File: config.mk
export PLATFORM = ihp-sg13g2
export DESIGN_NAME = posit_enc_sched
export DESIGN_NICKNAME = d
export VERILOG_FILES = /design/src/rtl/posit_enc_sched.sv
export SDC_FILE = /design/constraint.sdc
export NUM_CORES = 1
export LEC_CHECK = 0
export BUFFER_PORTS_ARGS = -buffer_cell sg13g2_buf_2
export CORE_ASPECT_RATIO = 1.25
export CORE_MARGIN = 20
export CORE_UTILIZATION = 41
export DETAILED_ROUTE_END_ITERATION = 8
export PLACE_DENSITY = 0.74
export SLEW_MARGIN = 20
export SYNTH_ARGS = -nofsm -noshare
export SYNTH_HDL_FRONTEND = slang
export SYNTH_SLANG_ARGS = --single-unit
File: constraint.sdc
create_clock -name clk -period 2.8 [get_ports clk]
set_input_delay 0.14 -clock clk [delete_from_list [all_inputs] [get_ports clk]]
set_output_delay 0.14 -clock clk [all_outputs]
set_load 0.01 [all_outputs]
File: src/rtl/posit_enc_sched.sv
// posit_enc_sched: round-robin front end for a shared posit encoder.
// Four requesters compete for one encoder; one transaction is in flight
// at a time (IDLE -> ISSUE -> WAIT -> RESP).
// Optional feature macro: POSIT_SCHED_WDOG_EN adds a WAIT-state watchdog
// that returns rsp_err=1 / rsp_posit=0 if the encoder never answers.
module posit_enc_sched #(
  parameter logic [7:0] WDOG_MAX = 8'd255
) (
  input  logic         clk,
  input  logic         rst,
  input  logic [3:0]   req_valid,
  output logic [3:0]   req_ready,
  input  logic [3:0]   req_sign,
  input  logic [23:0]  req_k,
  input  logic [11:0]  req_exp,
  input  logic [127:0] req_mant,
  output logic         enc_start,
  output logic         enc_sign,
  output logic [5:0]   enc_k,
  output logic [2:0]   enc_exp,
  output logic [31:0]  enc_mant,
  input  logic [31:0]  enc_p,
  input  logic         enc_done,
  output logic         rsp_valid,
  input  logic         rsp_ready,
  output logic [1:0]   rsp_id,
  output logic [31:0]  rsp_posit,
  output logic         rsp_err,
  output logic         busy
);

  localparam int NUM_LANES = 4;

  // The watchdog timeout compares against WDOG_MAX-2, so it must be >= 2.
  if (WDOG_MAX < 8'd2) begin : g_wdog_chk
    $error("WDOG_MAX must be at least 2");
  end

  typedef enum logic [1:0] {IDLE, ISSUE, WAIT, RESP} state_t;

  typedef struct packed {
    logic       sign;
    logic [5:0] k;
    logic [2:0] exp;
    logic [31:0] mant;
  } lane_req_t;

  lane_req_t [NUM_LANES-1:0] lanes;

  for (genvar g = 0; g < NUM_LANES; g++) begin : g_lane
    assign lanes[g] = {req_sign[g], req_k[g*6 +: 6], req_exp[g*3 +: 3],
                       req_mant[g*32 +: 32]};
  end

  state_t    state_q, state_d;
  logic [1:0] rr_q, rr_d;
  logic [1:0] id_q, id_d;
  lane_req_t lane_q, lane_d;
  logic [31:0] posit_q, posit_d;

  logic       found;
  logic [1:0] win;

  // Round-robin search starting at rr, wrapping 3 -> 0.
  always_comb begin
    found = 1'b0;
    win   = rr_q;
    for (int j = 0; j < NUM_LANES; j++) begin
      if (!found && req_valid[rr_q + 2'(j)]) begin
        found = 1'b1;
        win   = rr_q + 2'(j);
      end
    end
  end

  assign req_ready = (state_q == IDLE && found) ? (4'b0001 << win) : 4'b0000;

`ifdef POSIT_SCHED_WDOG_EN
  logic [7:0] wdog_q, wdog_d;
  logic       err_q, err_d;
  logic       wdog_hit;

  // RESP lands WDOG_MAX cycles after the enc_start cycle.
  assign wdog_hit = (wdog_q >= WDOG_MAX - 8'd2);

  // Watchdog counter: cleared while issuing, counts WAIT cycles.
  always_comb begin
    wdog_d = wdog_q;
    if (state_q == ISSUE)     wdog_d = 8'd0;
    else if (state_q == WAIT) wdog_d = wdog_q + 8'd1;
  end

  // Watchdog and error registers.
  always_ff @(posedge clk or negedge rst) begin
    if (!rst) begin
      wdog_q <= 8'd0;
      err_q  <= 1'b0;
    end else begin
      wdog_q <= wdog_d;
      err_q  <= err_d;
    end
  end

  assign rsp_err = err_q;
`else
  assign rsp_err = 1'b0;
`endif

  // Next-state and datapath capture for the transaction FSM.
  always_comb begin
    state_d = state_q;
    rr_d    = rr_q;
    id_d    = id_q;
    lane_d  = lane_q;
    posit_d = posit_q;
`ifdef POSIT_SCHED_WDOG_EN
    err_d   = err_q;
`endif
    case (state_q)
      IDLE: begin
        if (found) begin
          state_d = ISSUE;
          rr_d    = win + 2'd1;
          id_d    = win;
          lane_d  = lanes[win];
        end
      end
      ISSUE: state_d = WAIT;
      WAIT: begin
        // A real answer wins over a simultaneous timeout.
        if (enc_done) begin
          state_d = RESP;
          posit_d = enc_p;
`ifdef POSIT_SCHED_WDOG_EN
          err_d   = 1'b0;
        end else if (wdog_hit) begin
          state_d = RESP;
          posit_d = 32'h0000_0000;
          err_d   = 1'b1;
`endif
        end
      end
      RESP: begin
        if (rsp_ready) state_d = IDLE;
      end
      default: state_d = IDLE;
    endcase
  end

  // State and captured-transaction registers.
  always_ff @(posedge clk or negedge rst) begin
    if (!rst) begin
      state_q <= IDLE;
      rr_q    <= 2'd0;
      id_q    <= 2'd0;
      lane_q  <= '0;
      posit_q <= 32'd0;
    end else begin
      state_q <= state_d;
      rr_q    <= rr_d;
      id_q    <= id_d;
      lane_q  <= lane_d;
      posit_q <= posit_d;
    end
  end

  assign enc_start = (state_q == ISSUE);
  assign enc_sign  = lane_q.sign;
  assign enc_k     = lane_q.k;
  assign enc_exp   = lane_q.exp;
  assign enc_mant  = lane_q.mant;
  assign rsp_valid = (state_q == RESP);
  assign rsp_id    = id_q;
  assign rsp_posit = posit_q;
  assign busy      = (state_q != IDLE);

endmodule

# Word-level counts from Yosys, hierarchy flattened
# Index checks and enable logic that the tools add are counted.
# W data, S select, Z words.
# classes
div_mod_pow,0
n_reduce_logical,12
n_eq_ne,6
bitwise_logic,0
addsub,4
n_lt_le_gt_ge,5
shifts,1
n_mul,0
mux,22
# op_table
op,n
$bmux W42 S2,1
$mux W42,1
$lt A2 B3 Y1 const B,5
$mux W2,6
$bmux W1 S2,4
$mux W1,8
$pmux W2 S4,1
$add A2 B1 Y2 const B,2
$add A2 B2 Y2 const B,2
$eq A2 B2 Y1 const B,2
$logic_and A1 B1 Y1,4
$mux W4,1
$ne A2 B2 Y1 const B,2
$reduce_and A2 Y1,2
$shl A1 B2 Y4 const A,1
$logic_not A1 Y1,3
$reduce_and A3 Y1,1
$eq A2 B1 Y1 const B,1
$logic_not A2 Y1,1
$ne A2 B1 Y1 const B,1
$reduce_bool A2 Y1,1
# totals
rom_bits,0
ram_bits,0
regBits,80
latch_bits,0
word_cells,58
memories,0

# Longest topological paths before layout
# Gate-level depths: netlist (run 1).
# logic_depth
word_depth,14
depth_mapped,9
mapped_depth_nobuf,6

# Least setup slack after synthesis (run 1)
# No wires, ideal clock.
# synth_timing
kind,register to register
startpoint,register rr_q[0]
endpoint,"register lane_q, in the netlist enc_exp[0]"
synth_period_minus_slack_ps,1124
arrival_ps,996
setup_slack_ps,1676
required_time_ps,2672
setup_ps,128
stages_incl_launch_ff,10
path_buffers,3
cell_sequence,dfrbpq_1 -> buf_8 -> a21oi_1 -> o21ai_1 -> a22oi_1 -> o21ai_1 -> buf_8 -> buf_4 -> a22oi_1 -> a22oi_1
# synth_between
elab_chain_cells,14
word_cells_on_any_way,27
cone_classes,add/sub (3); mux (17); reduce/logical (7)
# synth_lines
element,line_no,text
start: declaration,56,"logic [1:0] rr_q, rr_d;"
start signal: assignment,160,rr_q <= rr_d;
"parallel branches: the longest is 14 deep, another holds $add A2 B1 Y2",--,
end signal: assignment,162,lane_q <= lane_d;
end: declaration,58,"lane_req_t lane_q, lane_d;"
# Parallel ways; which one is timed is not known. The select of a mux whose other input is x is not followed.
# A chain may end at the register's enable or synchronous reset.

# Worst setup path in the final report (run 1)
# layout_timing
startpoint,register rr_q[0]
endpoint,"register lane_q, in the netlist enc_mant[26]"
# The elaborated chain is that of the path after synthesis.

==> results, run 1 <==
- The final reports fail on max-fanout violations.
- Static timing analysis puts the maximum clock frequency at 541 MHz.
- The clock-pin slew reported for the worst setup and hold paths after clock tree synthesis is 0.03 ns.
- Setup repair after global routing left no endpoint under its margin.
- For this floorplan the total number of well-tap instances is 0.
- TritonCTS built the clock tree.
- The routed wire length on Metal3 is 11700 um.
- The synthesized design spends more area on one cell type than any other, namely dfrbpq_1.
- In this run the cell area measured after placement is ~0.011 mm^2.
- For this run, the register share of the synthesized area comes to a little under half.
- The largest buffer count on any clock path is 2.
- The largest single stage delay on the critical path is 0.42 ns.
- The cell count after synthesis came out at 433.
- The net switching power of the design is 1.63 mW.
- Ranked by total cell area, the synthesized netlist is headed by dfrbpq_1 (46%), mux2_1 (15%), a22oi_1 (9.4%), buf_8 (4.7%), a21oi_2 (4.3%).
- The average instance in the mapped netlist occupies 19.5 um^2.
- At the worst endpoint, the arrival time is 2.01 ns.
- The initial utilization of the core area, before any placement, comes to a little over two fifths.
- The min-delay analysis places its worst path in the category primary input to register.
- The clock network is responsible for 21.2% of the overall power.
- The maximum vdd ir drop is 6.31 mV.
- The top cell family by delay on the critical path is compound AO/OA/AOI/OAI gates.
- The core outline area is 0.0199 mm^2.
- The power density of the placed cells is 505 mW/mm^2.
- After global routing the overflow that remains totals 0.
- The first-pass iteration count of the detailed router is 4.
- The die is between 150 and 200 um wide.
- The post-CTS resize count is 0.
- The count of final setup violators is 0.
- For this run, the number of Yosys warnings is 1.
- Counting I/O delays and the setup requirement, the final critical path takes 1.85 ns.
- In the final timing run, aggregate negative setup slack is 0 ns.
- The final-report max-slew violation count is 0.
- The most heavily used metal layer in global routing is Metal2.
- In this run the number of H-tree levels came out at 4.
- The post-synthesis instance area is ~0.0084 mm^2.
- The setup skew after layout is 0.00251 ns.
- The number of endpoints with negative hold slack in the final report is 0.
- The number of antenna violations at the first check in global routing is 0.
- The worst setup path is launched from a register.
- The area of the die is about 0.034 mm^2.
- The count of buffers from port buffering is 290.
- For this block, the via count after detailed routing is 4465.
- The worst relative slew slack is 79.4%.
- The routed length on Metal4 is slightly above 500 um.
- For the pin with the worst max-slew slack, the measured transition is between 0.5 and 0.6 ns.
- The I/O pin total is 292.
- For this run, design rule violations remaining after detail routing come to 0.
- Row generation in the floorplan step produced a little over 40 rows.
- The area added between synthesis and finish is 35.1%.
- The first global-routing pass estimated 35700 um of wire.
- The detail-routed net length per standard cell is roughly 33 um.
- The run finished, with violations left.
- By startpoint and endpoint, the worst setup path is classified as register to register.
- The final net count is 968.
- Max-cap violations in this run came to 0.
- Counting every sink on the clock net gives 80.
- On the critical path, the stage with the largest delay is an instance of o21ai_1.
- The Metal3 layer usage reported by global route is about 16%.
- In the final routing, the length of wire on Metal2 measures between 10000 and 15000 um.
- The detailed-route wire length is 24900 um.
- The post-synthesis cell type count is 29.
- Counting flops and latches in the post-synthesis netlist gives 80.
- The CTS buffer count is 17.
- Dividing the detail-routed via count by the number of cells gives 5.89.
- The portion of the clock cycle consumed by the worst path in the final layout is 66.1%.
- At the end of routability-driven placement, the weighted congestion stood at 0.616.
- The final instance area is 0.0114 mm^2.
- The vertical extent of the die is 201 um.
- The number of global-route vias before repair is 4704.
- The static leakage is about 620 nW.
- The number of design-rule violations left by the first detailed-router iteration is 250.
- The critical path goes through buf_1 -> nand2b_2 -> a21oi_2 -> a21oi_2 -> o21ai_1 -> buf_2 -> buf_1 -> a22oi_1 -> a22oi_1.
- The worst path buffer plus inverter count is 3.
- The number of nets in the synthesized netlist is 641.
- In the global route stage, Metal2 resource usage came out at 23.5%.
- Global routing used 0% of the available Metal4 tracks.
- The later pin in the worst-skew pair is clocked with a latency of 0.29 ns.
- The remaining antenna violation count after routing is 0.
- The switching share of power is 28.2%.
- The register share of total power is a little over two fifths.
- The overall global routing resource usage is under 10%.
- Entering global routing, the biggest net connects 17 pins.
- The category of the worst setup path capture point is a register.
- After synthesis, the largest area contributor takes up 46.4% of total cell area.
- Of the cells placed in the final design, the portion with a size suffix greater than 1 is 45.1%.
- The combinational fraction of design power is 35.4%.
- STA puts the critical path data required time at 2.96 ns.
- The repair_antennas step left the layout with diodes totalling 0.
- In this run the clock root is driven by a buf_8.
- Cell internal power was estimated by the tool at 4.14 mW.
- The estimated wirelength of the detail-placed design is 21300 um.
- The top fanout value on the critical path is 8.
- The number of max-fanout violations in the final report was 1.
-- worst paths after layout --
check,start,end,slack (ns),cells after the start
worst max-delay path,rr_q[0],enc_mant[26],0.95,9
worst min-delay path,enc_p[23],rsp_posit[23],0.05,2
worst max register to register,rr_q[0],enc_mant[26],0.95,9
worst min register to register,rsp_id[0],rsp_id[0],0.29,2
max in group asynchronous,rst,enc_mant[5],1.91,4
min in group asynchronous,rst,rsp_posit[6],0.10,1
-- repair_timing --
item | in CTS | in global routing
setup buffers | 0 | 0
hold endpoints to repair | 1 | 0
hold buffers | 1 | 0
-- synth_stat cells (all sizes together) --
library cell,instances
inv,48
o21ai,14
nor2,7
a22oi,73
mux2,75
nand3,2
and3,1
nand3b,3
buf,42
tielo,1
nand2,18
nor2b,3
a21oi,37
dfrbpq,80
nor3,3
or2,2
nand2b,4
and2,4
a21o,2
a221oi,14
-- metal layers --
| layer | part of all wire (%) | vias up |
|---|---|---|
| Metal5 | 0 | - |
| Metal4 | 2.1 | 0 |
| Metal3 | 47 | 112 |
| Metal2 | 51 | 2078 |
| Metal1 | - | 2275 |
-- state kept, by name, indices dropped and copies added (netlist names) --
signal,flops
enc_k,6
enc_sign,1
rr_q,2
state_q,2
enc_exp,3
rsp_posit,32
enc_mant,32
rsp_id,2
-- kinds of logic (layout without fill, tap and decap cells) --
logic type / Yosys count / after routing / share of synthesized area [%]
compound gates: 140 / 140 / 19.2
buf+inv: 90 / 415 / 13.3
flops: 80 / 80 / 46.4
mux: 75 / 75 / 16.2
simple gates: 47 / 47 / 4.81
other cells: 1 / 1 / 0.0859
-- power by group through the flow --
stage          Clock (mW)  Combinational [mW]  Sequential [mW]
6_report             1.22                2.04             2.50
5_1_grt              1.28                2.22             2.54
4_1_cts              1.24                2.05             2.51
3_5_place_dp            0                2.03             2.51
3_3_place_gp            0                2.00             2.50
2_1_floorplan           0                1.35             2.59
-- area by class of cell --
class	count	area (um^2)
inverter	48	261
tie	1	7.26
timing repair buffer	350	3080
fill	1057	8450
multi-input combinational	262	3400
clock buffer	17	749
sequential	80	3920
-- placed cells by master (no fill, tap or decap) --
cell type and n:
nand3b_1 3, nor2b_2 1, a21o_1 2, buf_1 57
nand2_1 18, buf_8 1, dfrbpq_1 80, and3_1 1
a221oi_1 14, a21oi_1 12, nand2b_2 1, buf_16 16
inv_1 48, dlygate4sd3_1 1, nor3_1 3, nor2b_1 2
and2_1 4, mux2_2 5, mux2_1 70, or2_1 1
nor2_1 7, buf_2 292, nand3_1 2, o21ai_1 14
a22oi_1 73, tielo 1, a21oi_2 25, nand2b_1 3
or2_2 1
-- through the flow --
stage	setup slack, ns	std cells	utilization [%]	hold WS [ns]	power (mW)
after floorplan	1.68	433	-	0.214	3.94
after global placement	1.04	740	53.6	0.276	4.50
after detailed placement	0.937	740	53.6	0.280	4.55
after CTS	0.934	758	57.5	0.0289	5.79
after global routing	0.745	758	57.5	0.0272	6.04
final	0.950	758	57.5	0.0486	5.76
Note: power is estimated with default switching activity, not from simulation.
==> run 2, diff against run 1 <==
==> constraint.sdc (replaced) <==
create_clock -name clk -period 1.9 [get_ports clk]
set_input_delay 0.095 -clock clk [delete_from_list [all_inputs] [get_ports clk]]
set_output_delay 0.095 -clock clk [all_outputs]
set_load 0.01 [all_outputs]
==> run 2 against run 1 <==
  * The run still ends with max-fanout violations unresolved
  * Wire length increased by 9.8%
  * Setup slack got worse by 0.80 ns
  * Sequential power increased by 48%
  * Final cell count increased by 5.8%
  * Combinational power increased by 53%
  * Sequential cell count unchanged
  * Non-clock buffer count increased by 44
  * Critical endpoint is now req_ready[1]
==> results, run 2 (synthesized netlist as in run 1, its figures left out) <==
- The run finished, with violations left.
- The final reports fail on max-fanout violations.
- The library cell used most frequently in the layout, excluding fill and tap cells, is buf_2.
- The width of the chip is 168 um (unchanged).
- The worst setup path is captured at an output pin.
- The Metal2 routed wirelength after detailed routing is 14500 um (+14%).
- The time the worst path needs with I/O delays and setup is roughly 1.8 ns.
- The remaining antenna violation count after routing was 0 (unchanged).
- The library cell used as clock root buffer is buf_8.
- The overall power after layout is 8.62 mW (+50%).
- The worst setup path category is register to output pin.
- The row count is 41 (unchanged).
- The count of buffers from port buffering is 290 (unchanged).
- In the layout the commonest cells are buf_2 (295), dfrbpq_1 (80), a22oi_1 (73), mux2_1 (70), buf_1 (64).
- The largest net degree at the start of global routing is 17 (unchanged).
- The global-route wire length before repair is 38500 um (+8.0%).
- The effective utilization at floorplan was 42.5% (unchanged).
- The worst path required time was 1.80 ns (-1.16 ns).
- The number of endpoints with negative hold slack in the final report is 0 (unchanged).
- The share of final-layout standard cells stronger than drive strength 1 is 43.1% (-2.0 points).
- The number of hold buffers added after CTS is 30 (+29).
- The overall global routing resource usage is 10.6% (+0.88 points).
- The worst hold margin was 0.0155 ns (-0.0331 ns).
- The vertical extent of the die was 201 um (unchanged).
- The DRC violations left is 0 (unchanged).
- The routed length on Metal4 is 842 um (+65%).
- The slew at the pin closest to its max-slew limit is 0.409 ns (-0.107 ns).
- The post-CTS resize count is 0 (unchanged).
- The worst relative slew slack is 83.7% (+4.3 points).
- The count of buffers added by post-CTS timing repair for setup is 0 (unchanged).
- The power density of the placed cells is 716 mW/mm^2 (+42%).
- The portion of the clock cycle consumed by the worst path in the final layout is 92.3%.
- The count of final setup violators is 0 (unchanged).
- The category of the worst setup path launch point is a register.
- The max capacitance violation total was 0 (unchanged).
- The worst hold path belongs to the class primary input to register.
- The number of antenna cells inserted is 0 (unchanged).
- The final-layout fill cell count is 998 (-5.6%).
- The area added between synthesis and finish is 42.6%.
- The static leakage was 600 nW (-3.8%).
- The via count is 4764 (+6.7%).
- The clock-pin slew reported for the worst setup and hold paths after clock tree synthesis is 0.03 ns (about the same).
- The top fanout value on the critical path is 8 (unchanged).
- The global placer's final weighted congestion is 0.631 (+2.4%).
- The total number of H-tree levels came to 4 (unchanged).
- The arrival time at the worst endpoint is 1.66 ns (-0.35 ns).
- The remaining global-route overflow was 0 (unchanged).
- TritonCTS built the clock tree.
- The setup skew after layout is 0.00211 ns (-0.000401 ns).
- The TritonCTS sink count is 80 (unchanged).
- The number of antenna violations at the first check in global routing is 0 (unchanged).
- The detail-routed net length per standard cell is 34.1 um (+3.8%).
- Timing would allow up to 571 MHz.
- The largest buffer count on any clock path was 2 (unchanged).
- The area of the die is 0.0338 mm^2 (unchanged).
- The core outline area is 0.0199 mm^2 (unchanged).
- The I/O pin total came to 292 (unchanged).
- The CTS buffer count was 17 (unchanged).
- The accumulated negative setup slack is 0 ns (unchanged).
- The number of design-rule violations left by the first detailed-router iteration is 316 (+26%).
- The number of max-fanout violations in the final report is 1 (unchanged).
- The first-pass iteration count of the detailed router is 4 (unchanged).
- The maximum vdd ir drop is 6.73 mV (+6.8%).
- The detailed-route wire length came to 27400 um (+9.8%).
- Setup repair after global routing left no endpoint under its margin.
- The estimated wirelength of the detail-placed design is 21900 um (+3.1%).
- The number of tap cells inserted is 0 (unchanged).
- The routed wire length on Metal3 is 12000 um (+2.9%).
- The final-report max-slew violation count is 0 (unchanged).
- The per-cell via count in the routed design is 5.94 (+0.84%).
- The final net count came to 1012 (+4.5%).
- The uppermost signal routing layer after detailed routing is Metal5.
- The clock insertion delay at the later pin of the skew report was 0.29 ns (about the same).
- The number of global-route vias before repair is 4942 (+5.1%).
## run 2: cell count changes in the layout (fill, tap and decap cells not counted)
| cell | previous run | this run |
|---|---|---|
| buf_1 | 57 | 64 |
| buf_2 | 292 | 295 |
| buf_4 | 0 | 1 |
| dlygate4sd3_1 | 1 | 34 |
## run 2: layout make-up
class	instances	area (um^2)	share of cell area, %
clock buffers	17	749	6.22
inverters	48	261	2.17
multi-input cells	262	3400	28.2
flip-flops and latches	80	3920	32.5
tie cells	1	7.26	0.0603
repair buffers	394	3710	30.8
## run 2: worst max-delay path: stages (launching register included)
cell      delay [ns]
dfrbpq_1        0.21
buf_1           0.16
buf_1           0.12
nand3b_1        0.09
o21ai_1         0.08
nand2_1         0.22
buf_1           0.23
nor3_1          0.13
buf_2           0.12
## run 2: metrics by stage
stage | setup slack, ns | std cells | area, um^2 | util, %
2_1_floorplan | 0.776 | 433 | 8450 | -
3_3_place_gp | 0.411 | 751 | 10700 | 54.1
3_5_place_dp | 0.294 | 751 | 10700 | 54.1
4_1_cts | 0.139 | 798 | 12000 | 60.3
5_1_grt | 0.0126 | 802 | 12000 | 60.6
6_report | 0.147 | 802 | 12000 | 60.6
## run 2: per-layer routing
layer   vias to the layer above  track usage (%)
Metal5                        -                0
Metal4                        4            0.357
Metal3                      147             16.3
Metal2                     2251             27.1
Metal1                     2362                -
## run 2: power by group
| part | switching (mW) | total (mW) | internal (mW) |
|---|---|---|---|
| Sequential | 0.288 | 3.70 | 3.41 |
| Combinational | 1.64 | 3.13 | 1.49 |
| Clock | 0.535 | 1.79 | 1.26 |
## run 2: final timing paths
| check | slack, ns | start | cells after the start | to |
|---|---|---|---|---|
| worst max register to register | 0.25 | rr_q[0] | 8 | enc_mant[30] |
| worst min register to register | 0.30 | enc_mant[31] | 2 | enc_mant[31] |
| max in group asynchronous | 1.32 | rst | 3 | enc_mant[13] |
| min in group asynchronous | 0.05 | rst | 1 | rsp_posit[26] |
| worst min-delay path | 0.02 | req_mant[124] | 3 | enc_mant[28] |
| worst max-delay path | 0.15 | rr_q[1] | 8 | req_ready[1] |
==> run 3, diff against run 2 <==
--- a/config.mk
+++ b/config.mk
@@ -6,7 +6,7 @@
 export NUM_CORES = 1
 export LEC_CHECK = 0
 export BUFFER_PORTS_ARGS = -buffer_cell sg13g2_buf_2
-export CORE_ASPECT_RATIO = 1.25
+export CORE_ASPECT_RATIO = 1.1
 export CORE_MARGIN = 20
 export CORE_UTILIZATION = 41
 export DETAILED_ROUTE_END_ITERATION = 8
==> run 3 against run 2 <==
  * The run still ends with max-fanout violations unresolved
  * Sequential cell count is the same
  * Setup slack improved by 0.030 ns
  * Wire length fell by 2.1%
  * Clock power barely moved
  * Sequential share of layout area fell by 0.14 points
  * Register-to-register slack got worse by 0.07 ns
  * Clock skew rose by 0.0036 ns
  * Largest cell class unchanged
==> results, run 3 (synthesized netlist as in run 1, its figures left out) <==
- The TritonCTS sink count is 80 (unchanged).
- The number of antenna cells inserted is 0 (unchanged).
- The maximum operating frequency is 580 MHz (+1.7%).
- The Metal2 routed wirelength after detailed routing is 14000 um (-3.3%).
- The detail-routed net length per standard cell came to 33.4 um (-2.1%).
- The largest net degree at the start of global routing came to 17 (unchanged).
- The time the worst path needs with I/O delays and setup is 1.72 ns (-0.0296 ns).
- The global placer's final weighted congestion is 0.626 (-0.82%).
- The launching point of the worst reg2reg path is rr_q[1].
- The via count is 4834 (+1.5%).
- The largest buffer count on any clock path is 2 (unchanged).
- The placed cell count is 748 (-0.40%).
- The vertical extent of the die came to 191 um (-5.0%).
- The estimated wirelength of the detail-placed design is 21100 um (-3.8%).
- The clock-pin slew reported for the worst setup and hold paths after clock tree synthesis is 0.03 ns (about the same).
- The number of max-fanout violations in the final report is 1 (unchanged).
- The area added between synthesis and finish is 43.2%.
- The routed length on Metal4 came to 1130 um (+34%).
- On the critical path, the stage with the largest delay is an instance of dlygate4sd3_1.
- Traced cell by cell, the critical path runs through buf_2 -> nand2b_2 -> a21oi_2 -> a21oi_2 -> o21ai_1 -> buf_1 -> buf_2 -> a22oi_1 -> dlygate4sd3_1 -> a22oi_1.
- The per-cell via count in the routed design is 6.03 (+1.5%).
- The endpoint identified for the worst register-to-register timing path is enc_k[2].
- The final-report max-slew violation count was 0 (unchanged).
- The first-pass iteration count of the detailed router was 5 (+1).
- The width of the chip is 177 um (+5.0%).
- The worst setup path category is register to register.
- The worst setup path is captured at a register.
- The total number of H-tree levels was 4 (unchanged).
- The worst path required time is 2.06 ns (+0.26 ns).
- The checks that failed: max-fanout violations.
- The number of tap cells inserted is 0 (unchanged).
- Tracing the worst setup path back leads to its startpoint at rr_q[1].
- The register cell area after layout is 0.00392 mm^2 (unchanged).
- The max capacitance violation total is 0 (unchanged).
- The I/O pin total is 292 (unchanged).
- The portion of the clock cycle consumed by the worst path in the final layout came to 90.7% (-1.6 points).
- The core outline area is 0.0201 mm^2 (+1.2%).
- The final-layout fill cell count is 999 (+0.10%).
- The remaining global-route overflow is 0 (unchanged).
- The DRC violations left is 0 (unchanged).
- The worst hold margin is 0.0167 ns (+0.00115 ns).
- The worst relative slew slack was 83.1% (-0.64 points).
- The accumulated negative setup slack was 0 ns (unchanged).
- The final net count is 1012 (unchanged).
- The overall global routing resource usage is 10.4% (-0.16 points).
- The clock insertion delay at the later pin of the skew report came to 0.29 ns (about the same).
- The area of the die was 0.0337 mm^2 (-0.17%).
- The largest incremental delay on the critical path came to 0.40 ns (+0.17 ns).
- The library cell used as clock root buffer is buf_8.
- The routed wire length on Metal3 is 11700 um (-3.2%).
- The footprint of the multi-input gates is 0.00340 mm^2 (unchanged).
- The path class of the tightest hold or removal check is primary input to register.
- The number of standard cells in the final layout excluding fillers is 802 (unchanged).
- The number of design-rule violations left by the first detailed-router iteration is 263 (-17%).
- Setup repair after global routing left no endpoint under its margin.
- In the layout the commonest cells are buf_2 (297), dfrbpq_1 (80), a22oi_1 (73), mux2_1 (70), buf_1 (57).
- Following the worst setup path forward leads to its endpoint at enc_k[2].
- The static leakage is 614 nW (+2.5%).
- The slew at the pin closest to its max-slew limit is 0.425 ns (+0.0160 ns).
- The number of global-route vias before repair is 4995 (+1.1%).
- The remaining antenna violation count after routing came to 0 (unchanged).
- The global-route wire length before repair is 38700 um (+0.52%).
- The power density of the placed cells is 715 mW/mm^2 (-0.10%).
- The effective utilization at floorplan is 42.0% (-0.50 points).
- The maximum vdd ir drop was 10.2 mV (+52%).
- The number of endpoints with negative hold slack in the final report is 0 (unchanged).
- The setup skew after layout was 0.00571 ns (+0.00360 ns).
- The worst-case register-to-register setup slack is 0.18 ns (-0.07 ns).
- The detailed-route wire length is 26800 um (-2.1%).
- The share of final-layout standard cells stronger than drive strength 1 is 43.8% (+0.62 points).
- The top fanout value on the critical path is 8 (unchanged).
- The count of buffers from port buffering was 290 (unchanged).
- The number of antenna violations at the first check in global routing is 0 (unchanged).
- The library cell used most frequently in the layout, excluding fill and tap cells, is buf_2.
- The arrival time at the worst endpoint is 1.88 ns (+0.22 ns).
- The number of cell instances on the worst register-to-register path is 10 (+2).
- The CTS buffer count is 17 (unchanged).
- The category of the worst setup path launch point is a register.
- The clock tree from TritonCTS is done.
- The count of final setup violators is 0 (unchanged).
- The row count came to 39 (-4.9%).
- The flow ran to the end, but the final reports show violations.
-- run 3: cell count changes in the layout (fill, tap and decap cells not counted) --
cell | previous run | this run
dlygate4sd3_1 | 34 | 36
buf_8 | 1 | 2
buf_1 | 64 | 57
buf_2 | 295 | 297
buf_4 | 1 | 3
-- run 3: what timing repair did --
item	in CTS	in global routing
endpoints found under the setup margin	0	2
hold buffers	33	3
gates resized for setup	0	6
endpoints found under the hold margin	32	3
setup buffers	0	1
-- run 3: cell type report --
type                            count  area share, %
Sequential cell                    80           32.4
Inverter                           48           2.16
Clock buffer                       17           6.19
Timing Repair Buffer              394           31.1
Tie cell                            1         0.0600
Multi-Input combinational cell    262           28.1
-- run 3: power by group --
group	switching (mW)	total (mW)	internal (mW)
combinational	1.63	3.16	1.53
sequential	0.295	3.71	3.41
clock	0.527	1.78	1.26
-- run 3: routing by layer --
layer | vias up | GRT usage [%] | share of wire, %
Metal1 | 2368 | - | -
Metal2 | 2302 | 26.5 | 52
Metal3 | 162 | 15.8 | 43
Metal4 | 2 | 0.607 | 4.2
Metal5 | - | 0 | 0.12
-- run 3: worst min path at each step --
stage | from | end | slack, ns | cells after the start
global route | req_mant[119] | enc_mant[23] | 0.007 | 3
floorplan | rsp_ready | state_q[1] | 0.17 | 1
finish | enc_p[23] | rsp_posit[23] | 0.02 | 2
global placement | rsp_ready | state_q[1] | 0.24 | 2
CTS | req_k[9] | enc_k[3] | 0.002 | 3
detailed placement | rsp_ready | state_q[1] | 0.25 | 2
-- run 3: worst max-delay path: cells and delay by family (launching register included) --
| kind | cells | cell delay, ns |
|---|---|---|
| simple gates | 1 | 0.13 |
| buf+inv | 4 | 0.82 |
| compound gates | 5 | 0.42 |
| flops | 1 | 0.24 |
-- run 3: metrics by stage --
step	cell area, um^2	setup WS [ns]	util [%]	power [mW]
floorplan	8450	0.776	-	5.81
global placement	10700	0.344	53.4	6.68
detailed placement	10700	0.246	53.4	6.76
CTS	12000	0.0240	59.8	8.63
global route	12100	0.00154	60.2	9.08
finish	12100	0.177	60.2	8.65
